<file path="src/rtl/chacha_block_stream.sv">
// ChaCha block function with streaming keystream output.
//
// The host loads the 16-word input state as NB = 512/IO_W beats. Beats come
// word 0 first, and each word is little-endian. After the last beat the core
// runs 4*ROUNDS quarter-rounds, one per cycle, and then one feed-forward add.
// It then presents the keystream block, one beat at a time.
//
// Ports:
//   clk, rst     rising-edge clock and synchronous active-high reset
//   data_in, wr  load beat and load strobe (one beat per cycle)
//   data_out, rd current keystream beat and pop strobe
//   ready        a keystream block is available (OUT state)
//   busy         computing (CALC, SUM or INC)
//   auto_inc     sampled on the last pop: bump the counter and recompute
//   ctr_wrap     sticky flag: the counter wrapped to zero under auto-increment
//   dbg_state_o  current FSM state, for observation only
//
// Handshake: wr has no back-pressure. Every cycle with wr=1 consumes data_in.
// A wr outside IDLE/LOAD aborts the block and restarts loading at beat 0.
// data_out is valid whenever ready=1, and a cycle with ready=1 and rd=1 pops
// that beat. rd is ignored while ready=0. When wr and rd are both high, wr wins.
module chacha_block_stream #(
    parameter int ROUNDS = 20,
    parameter int IO_W   = 8,
    parameter int CTR_W  = 32
) (
    input  logic            clk,
    input  logic            rst,
    input  logic [IO_W-1:0] data_in,
    input  logic            wr,
    output logic [IO_W-1:0] data_out,
    input  logic            rd,
    output logic            ready,
    output logic            busy,
    input  logic            auto_inc,
    output logic            ctr_wrap,
    output logic [2:0]      dbg_state_o
);
    localparam int NB    = 512 / IO_W;
    localparam int PTR_W = $clog2(NB);
    localparam int NQR   = 4 * ROUNDS;
    localparam int QR_W  = $clog2(NQR);
    localparam logic [PTR_W-1:0] LAST_BEAT = PTR_W'(NB - 1);
    localparam logic [QR_W-1:0]  LAST_QR   = QR_W'(NQR - 1);

    if (!(ROUNDS == 8 || ROUNDS == 12 || ROUNDS == 20)) begin : g_bad_rounds
        $error("chacha_block_stream: ROUNDS must be 8, 12 or 20");
    end
    if (!(IO_W == 8 || IO_W == 32)) begin : g_bad_io_w
        $error("chacha_block_stream: IO_W must be 8 or 32");
    end
    if (!(CTR_W == 32 || CTR_W == 64)) begin : g_bad_ctr_w
        $error("chacha_block_stream: CTR_W must be 32 or 64");
    end

    typedef enum logic [2:0] {
        S_IDLE = 3'd0,
        S_LOAD = 3'd1,
        S_CALC = 3'd2,
        S_SUM  = 3'd3,
        S_OUT  = 3'd4,
        S_INC  = 3'd5
    } state_t;

    state_t             state_q, state_d;
    logic [PTR_W-1:0]   wr_ptr_q, wr_ptr_d;
    logic [PTR_W-1:0]   rd_ptr_q, rd_ptr_d;
    logic [QR_W-1:0]    qr_cnt_q, qr_cnt_d;
    logic               ctr_wrap_q, ctr_wrap_d;
    logic [511:0]       in_q, in_d;     // input state, word i at [32*i +: 32]
    logic [31:0]        work_q [16];
    logic [31:0]        work_d [16];

    logic               load_beat, abort;
    logic [8:0]         wr_bit, rd_bit;
    logic [511:0]       work_flat;
    logic [511:0]       in_inc;
    logic               inc_wrap;
    logic [31:0]        ctr32;
    logic [63:0]        ctr64;
    logic [1:0]         lane;
    logic [3:0]         ia, ib, ic, id;
    logic [31:0]        qa, qb, qc, qd;

    assign load_beat = wr && (state_q == S_IDLE || state_q == S_LOAD);
    assign abort     = wr && !load_beat;
    assign wr_bit    = 9'(wr_ptr_q) << $clog2(IO_W);
    assign rd_bit    = 9'(rd_ptr_q) << $clog2(IO_W);

    // State register
    always_ff @(posedge clk) begin
        if (rst) state_q <= S_IDLE;
        else     state_q <= state_d;
    end

    // Next-state logic
    always_comb begin
        state_d = state_q;
        case (state_q)
            S_IDLE, S_LOAD: begin
                if (wr) state_d = (wr_ptr_q == LAST_BEAT) ? S_CALC : S_LOAD;
            end
            S_CALC: begin
                if (wr)                         state_d = S_LOAD;
                else if (qr_cnt_q == LAST_QR)   state_d = S_SUM;
            end
            S_SUM:  state_d = wr ? S_LOAD : S_OUT;
            S_OUT: begin
                if (wr)                                state_d = S_LOAD;
                else if (rd && rd_ptr_q == LAST_BEAT)  state_d = auto_inc ? S_INC : S_IDLE;
            end
            S_INC:  state_d = wr ? S_LOAD : S_CALC;
            default: state_d = S_IDLE;
        endcase
    end

    // Outputs. data_out is forced to zero outside OUT so that a reset or an
    // abort never exposes a partially computed block.
    always_comb begin
        for (int i = 0; i < 16; i++) work_flat[32*i +: 32] = work_q[i];
        ready       = (state_q == S_OUT);
        busy        = (state_q == S_CALC) || (state_q == S_SUM) || (state_q == S_INC);
        dbg_state_o = state_q;
        data_out    = ready ? work_flat[rd_bit +: IO_W] : '0;
        ctr_wrap    = ctr_wrap_q;
    end

    // Quarter-round lane selection. qr_cnt[2]=0 selects a column and 1 selects
    // a diagonal. On a diagonal, rows b/c/d are rotated by 1/2/3 lanes.
    always_comb begin
        lane = qr_cnt_q[1:0];
        ia   = {2'b00, lane};
        if (!qr_cnt_q[2]) begin
            ib = {2'b01, lane};
            ic = {2'b10, lane};
            id = {2'b11, lane};
        end else begin
            ib = {2'b01, 2'(lane + 2'd1)};
            ic = {2'b10, 2'(lane + 2'd2)};
            id = {2'b11, 2'(lane + 2'd3)};
        end
        qa = work_q[ia];
        qb = work_q[ib];
        qc = work_q[ic];
        qd = work_q[id];
        qa = qa + qb; qd = qd ^ qa; qd = {qd[15:0], qd[31:16]};
        qc = qc + qd; qb = qb ^ qc; qb = {qb[19:0], qb[31:20]};
        qa = qa + qb; qd = qd ^ qa; qd = {qd[23:0], qd[31:24]};
        qc = qc + qd; qb = qb ^ qc; qb = {qb[24:0], qb[31:25]};
    end

    // Counter increment: word 12, or words 13:12 when CTR_W is 64
    always_comb begin
        in_inc   = in_q;
        ctr32    = '0;
        ctr64    = '0;
        inc_wrap = 1'b0;
        if (CTR_W == 64) begin
            ctr64             = in_q[447:384] + 64'd1;
            in_inc[447:384]   = ctr64;
            inc_wrap          = (ctr64 == 64'd0);
        end else begin
            ctr32             = in_q[415:384] + 32'd1;
            in_inc[415:384]   = ctr32;
            inc_wrap          = (ctr32 == 32'd0);
        end
    end

    // Datapath next-state
    always_comb begin
        in_d       = in_q;
        work_d     = work_q;
        wr_ptr_d   = wr_ptr_q;
        rd_ptr_d   = rd_ptr_q;
        qr_cnt_d   = qr_cnt_q;
        ctr_wrap_d = ctr_wrap_q;
        if (load_beat) begin
            in_d[wr_bit +: IO_W] = data_in;
            if (wr_ptr_q == LAST_BEAT) begin
                // The working copy includes the beat stored on this edge
                for (int i = 0; i < 16; i++) work_d[i] = in_d[32*i +: 32];
                wr_ptr_d = '0;
                qr_cnt_d = '0;
            end else begin
                wr_ptr_d = wr_ptr_q + 1'b1;
            end
        end else if (abort) begin
            in_d[IO_W-1:0] = data_in;
            wr_ptr_d       = PTR_W'(1);
            rd_ptr_d       = '0;
            ctr_wrap_d     = 1'b0;
        end else begin
            case (state_q)
                S_CALC: begin
                    work_d[ia] = qa;
                    work_d[ib] = qb;
                    work_d[ic] = qc;
                    work_d[id] = qd;
                    qr_cnt_d   = qr_cnt_q + 1'b1;
                end
                S_SUM: begin
                    for (int i = 0; i < 16; i++) work_d[i] = work_q[i] + in_q[32*i +: 32];
                    rd_ptr_d = '0;
                end
                S_OUT: begin
                    // Pointer wraps to 0 naturally after the last beat
                    if (rd) rd_ptr_d = rd_ptr_q + 1'b1;
                end
                S_INC: begin
                    in_d = in_inc;
                    for (int i = 0; i < 16; i++) work_d[i] = in_inc[32*i +: 32];
                    qr_cnt_d   = '0;
                    ctr_wrap_d = ctr_wrap_q | inc_wrap;
                end
                default: ;
            endcase
        end
    end

    always_ff @(posedge clk) begin
        if (rst) begin
            wr_ptr_q   <= '0;
            rd_ptr_q   <= '0;
            qr_cnt_q   <= '0;
            ctr_wrap_q <= 1'b0;
        end else begin
            wr_ptr_q   <= wr_ptr_d;
            rd_ptr_q   <= rd_ptr_d;
            qr_cnt_q   <= qr_cnt_d;
            ctr_wrap_q <= ctr_wrap_d;
        end
    end

    // The state arrays are not cleared on reset. They are always rewritten
    // before use.
    always_ff @(posedge clk) begin
        in_q   <= in_d;
        work_q <= work_d;
    end

endmodule

</file>
<file path="config.mk">
export PLATFORM = ihp-sg13g2
export DESIGN_NAME = chacha_block_stream
export DESIGN_NICKNAME = d
export VERILOG_FILES = /design/src/rtl/chacha_block_stream.sv
export SDC_FILE = /design/constraint.sdc
export NUM_CORES = 2
export LEC_CHECK = 0
export ABC_CLOCK_PERIOD_IN_PS = 18700
export BUFFER_PORTS_ARGS = -buffer_cell sg13g2_buf_4
export CAP_MARGIN = 15
export CORE_MARGIN = 18
export CORE_UTILIZATION = 50
export DETAILED_ROUTE_END_ITERATION = 10
export PLACE_DENSITY_LB_ADDON = 0.12
export SKIP_LAST_GASP = 1
export SLEW_MARGIN = 20
export SYNTH_ARGS = -nofsm -noshare
export SYNTH_HDL_FRONTEND = slang
export SYNTH_SLANG_ARGS = --single-unit
</file>
<file path="constraint.sdc">
create_clock -name clk -period 18.7 [get_ports clk]
set_input_delay 0.935 -clock clk [delete_from_list [all_inputs] [get_ports clk]]
set_output_delay 0.935 -clock clk [all_outputs]
set_load 0.05 [all_outputs]
</file>
== Word level (Yosys, flattened, before mapping) ==
Cells that the tools add are included.
Word-level totals
  register bits: 1047
  input bits: 13
  output and inout port bits: 14
Operators by class
  add/sub/neg operators: 28
  order comparisons: 8
  equal/unequal tests: 14
  shifts and indexed selects: 3
  muxes and demuxes: 59
  bitwise gates (word level): 10
  reductions and logical operators: 26
Operators with widths (count)
  bitwise mux 512 bit: 5
  two-way mux 512 bit: 4
  case mux 512 bit (3 select lines): 1
  adder 32 bit: 20
  binary-select mux 32 bit (select 4 bit): 4
  demux 32 bit (select 4 bit): 4
  variable shift 8 x 11 -> 512 bit (first input constant): 1
  variable part select 512 x 10 -> 8 bit: 1
  variable part select 8 x 11 -> 512 bit: 1
  two-way mux 504 bit: 1
  two-way mux 416 bit: 1
  two-way mux 32 bit: 12
  XOR 32 bit: 4
  adder 32 x 1 -> 32 bit (second input constant): 1
  zero test 32 bit: 1
  two-way mux 6 bit: 5
  two-way mux 3 bit: 7
  two-way mux 7 bit: 3
  greater-or-equal comparator 5 bit (second input constant): 4
  < comparator 5 x 1 -> 1 bit (second input constant): 4
  two-way mux 8 bit: 2
  inverter 4 -> 5 bit: 3
  case mux 3 bit (5 select lines): 1
  case mux 7 bit (2 select lines): 1
  30 further kinds: 57

== Logic depth before layout (Yosys ltp) ==
  depth in word-level cells: 20
  gate-level depth with buffers: 72

== Worst setup path after synthesis ==
OpenSTA, ideal clock, no wires.
  kind: register -> register
  from: register qr_cnt_q[1]
  to: register work_q, in the netlist work_flat[381]
  library setup time: 0.128 ns
  data arrival time: 7.383 ns
  required time: 18.572 ns
  setup slack: 11.189 ns
  cell stages (with the launch flop): 66
  buffers on the path: 22
  clock period less this slack: 7.511 ns
  cells stage by stage: dfrbpq_1 -> buf_16 -> and3_2 -> buf_8 -> buf_8 -> o21ai_1 -> and4_1 -> buf_1 -> xnor2_1 -> buf_1 -> and4_1 -> nand3_1 -> buf_4 -> a21o_1 -> a221oi_1 -> buf_2 -> mux2_1 -> a221oi_1 -> [... 30 more ...] -> a21o_1 -> buf_4 -> nor4_1 -> nor4_2 -> a22oi_1 -> nor4_1 -> o21ai_1 -> buf_4 -> a22oi_1 -> nor2_2 -> buf_4 -> a221oi_1 -> buf_2 -> nor4_1 -> a221oi_1 -> buf_8 -> nor4_1 -> nor4_2
Between the ends
  longest elaborated chain between the ends: 20
  elaborated cells between the ends (all ways): 57
Ends and longest elaborated chain
  from (decl): RTL line 68  | logic [QR_W-1:0] qr_cnt_q, qr_cnt_d;
  from (signal assigned): RTL line 229  | qr_cnt_q <= qr_cnt_d;
  adder 2 x 1 -> 2 bit: RTL line 138  | ib = {2'b01, 2'(lane + 2'd1)};
  two-way mux 2 bit: RTL line 133  | if (!qr_cnt_q[2]) begin
  inverter 4 -> 5 bit (implied by the code): RTL line 143, 196
  binary-select mux 32 bit (select 4 bit): RTL line 143  | qb = work_q[ib];
  two-way mux 32 bit (implied by the code) (2 in a row): RTL line 143
  adder 32 bit: RTL line 146  | qa = qa + qb; qd = qd ^ qa; qd = {qd[15:0], qd[31:16]};
  XOR 32 bit: RTL line 146
  adder 32 bit: RTL line 147  | qc = qc + qd; qb = qb ^ qc; qb = {qb[19:0], qb[31:20]};
  [... 3 more ...]
  adder 32 bit: RTL line 149  | qc = qc + qd; qb = qb ^ qc; qb = {qb[24:0], qb[31:25]};
  XOR 32 bit: RTL line 149
  bitwise mux 512 bit: RTL line 196  | work_d[ib] = qb;
  bitwise mux 512 bit: RTL line 197  | work_d[ic] = qc;
  bitwise mux 512 bit *: RTL line 198  | work_d[id] = qd;
  case mux 512 bit (3 select lines) *: RTL line 193  | case (state_q)
  two-way mux 512 bit *: RTL line 187  | end else if (abort) begin
  two-way mux 512 bit *: RTL line 177  | if (load_beat) begin
  to (signal assigned): RTL line 238  | work_q <= work_d;
  to (decl): RTL line 71  | logic [31:0] work_q [16];
Every way passes the cells marked *; elsewhere a longest branch is shown, timed or not. The select of a mux whose other input is x is not followed.
A chain may end at the register's enable or synchronous reset.

== Worst setup path in the final report ==
  from: register qr_cnt_q[0]
  to: register work_q, in the netlist work_flat[228]
Same word-level chain as after synthesis.

==> metrics <==
status=finished, violations left; failing checks=fanout limit; grt Metal2 use=0.408; DRT Metal2 WL=259000 µm; synthesized instance count=about 15000; largest area contributor in the netlist=dfrbpq_1; I/O Buffers=26; critical path type=flip-flop to flip-flop; Least-Margin Pin Slew=1740 ps; worst r2r path cells=between 50 and 60; pin count of the biggest net entering global routing=17; first-pass GRT wire length=between 900000 and 1000000 µm; DIE AREA=between 0.4 and 0.5 mm²; max-fanout violation count=4; relative slew slack=0.305; fmax=0.0708 GHz; Hold Startpoint=work_flat[267]; layout cell share with drive strength beyond 1=0.0178; setup tns final=0 ps; synth unique cells=slightly above 40; initial antenna violation count=23; Worst Path Arrival=14460 ps; GR Util All Layers=0.202; worst hold path endpoint=work_flat[267]; Critical Path RT=19020 ps; Metal4 global-route usage=0.0743; Critical R2R Launch=qr_cnt_q[0]; Vias=114000; TritonCTS clock tree=built; post-layout min period=14130 ps; most numerous cell in the Yosys netlist=buf_1; wire length on Metal3=299000 µm; Worst Clk Skew=83.9 ps; Fill cells=21900; WL per Instance=47.7 µm; Largest delay share family, worst path=compound AO/OA/AOI/OAI gates; #FFs+latches synth=about 1000; hold path cells=2; final setup fails=0; RR Endpoint=work_flat[228]; DRT antenna net count=0; starting density of the core=0.504; vias in the first global route=between 100k and 150k; H-tree depth=5; cell mode on critical path=buf_1; Avg Cell Area, Syn=12.7 µm²; CP max-delay cell=a221oi_1; number of DRC markers in iteration 0=between 10000 and 15000; Yosys Warn Count=1; CP peak stage delay=1210 ps; main area contributors after synthesis=dfrbpq_1, buf_1, o21ai_1; GP Congestion=between 0.7 and 0.8; vias per inst=about 7.9; Worst Hold Class=flip-flop to flip-flop; RSZ-0062 raised after global routing=false; chip height=~650 µm; P&R area growth vs syn=1.84%; Post-Route WL=693000 µm; row cnt=approximately 160; Placement Setup Slack=5570 ps; Metal3 usage=0.319; MaxCap Viol Count=0; root buffer cell=buf_16; GRT Max-Usage Layer=Metal2; DPL Wire Length=approximately 570000 µm; Inserted Clock Buffers=180; Initial DRT Pass Iterations=5; Seq/Total Area, Yosys=0.273; final hold violation count=0; Worst-path clk slew=approximately 30 ps; critical-path maximum fanout=8; Well Taps=0; Worst setup EP type=flip-flop; top_reg_cell synth=dfrbpq_1; Final WS setup=approximately 4600 ps; Final Net Count=14500; DIE WIDTH=~650 µm; CTS resizes=0; Mapped Area=roughly 0.19 mm²; hold_buf cts=0; Setup Fix Bufs, Post-CTS=0; critical path launch point type=flip-flop; setup slack, reg-to-reg=4570 ps; Bufs and invs on worst path=10; num ports=27; Clock Tree Buf Depth=4; CTS sink count=1047; CORE AREA=between 0.3 and 0.4 mm²; Commonest cells post-synth=buf_1, o21ai_1, nand2_1, a21oi_1, dfrbpq_1; Clock Latency Late Sink=510 ps; Metal4 Wirelength=114000 µm; max-slew violations=0; share of the synthesized area in the top cell type=0.273; DRC=0; Tcrit/Tclk final=0.756; Remaining Overflow, GRT=0
-- state kept, by name, indices dropped and copies added, names as in the netlist --
register / cells
qr_cnt_q: 7
rd_ptr_q: 6
ctr_wrap: 1
dbg_state_o: 3
in_q: 512
work_flat: 512
wr_ptr_q: 6
-- metrics by stage --
stage | hold slack (ps) | util | instance area (µm²) | cells
global placement | 286 | 0.491 | 183000 | 14300
CTS | 305 | 0.513 | 191000 | 14500
floorplan | 272 | - | 196000 | 15800
finish | 309 | 0.513 | 191000 | 14500
detailed placement | 298 | 0.491 | 183000 | 14300
global route | 230 | 0.513 | 191000 | 14500
-- worst max-delay path by stage --
stage | start | endpoint | slack [ps] | cells past startpoint
2_1_floorplan | qr_cnt_q[1] | work_flat[381] | 11190 | 65
3_3_place_gp | qr_cnt_q[0] | work_flat[381] | 5870 | 50
3_5_place_dp | qr_cnt_q[0] | work_flat[381] | 5570 | 51
4_1_cts | qr_cnt_q[0] | work_flat[228] | 5510 | 51
5_1_grt | qr_cnt_q[0] | work_flat[196] | 4110 | 51
6_report | qr_cnt_q[0] | work_flat[228] | 4570 | 51
-- cells in the final DEF, fill, tap and decap left out, drive strengths merged --
cell	instances
o21ai	1909
buf	1400
nand2	1227
a21oi	1087
dfrbpq	1047
tiehi	1047
nor2	966
inv	769
a221oi	728
a22oi	556
xnor2	550
a21o	468
nor3	389
nand3	387
mux2	326
and3	244
mux4	199
xor2	187
and2	184
or2	157
nor4	139
nand4	126
nand2b	125
nor2b	124
or3	88
and4	35
or4	32
nand3b	23
antennanp	16
-- routing by layer --
layer   part of all wire  vias up
Metal3              0.43     9415
Metal5             0.032        -
Metal4              0.16      974
Metal2              0.37    53400
Metal1                 -    50500
-- worst reg2reg max path: cells and delay by family, from the launching register on --
kind            cells  stage delay (ps)
xor+xnor            4             1950
mux                 2              610
buf+inv            10             2190
simple gates       14             2530
compound gates     21             6520
flops               1              220
-- logic make-up (layout without fill, tap and decap cells) --
| kind of cell | count (synthesis) | count (layout) | share of synthesized area |
|---|---|---|---|
| AO/OA/AOI/OAI | 4748 | 4748 | 0.265 |
| XOR/XNOR | 737 | 737 | 0.0569 |
| buffers and inverters | 3486 | 2169 | 0.137 |
| flip-flops | 1047 | 1047 | 0.273 |
| multiplexers | 525 | 525 | 0.0718 |
| other | 1 | 1063 | 0.0000386 |
| AND/OR/NAND/NOR | 4246 | 4246 | 0.196 |
-- layout make-up --
class | instances | area (µm²) | area share
multi-input cells | 10300 | 111000 | 0.579
tie cells | 1047 | 7600 | 0.0397
repair buffers | 1217 | 9040 | 0.0472
inverters | 768 | 4180 | 0.0219
diodes | 16 | 87.1 | 0.000455
clock buffers | 183 | 8300 | 0.0434
flip-flops and latches | 1047 | 51300 | 0.268
clock inverters | 1 | 5.44 | 0.0000284
Power is left out: the tool's default activity adds up to more than one toggle a clock period on the data nets, which glitch-free logic cannot reach.
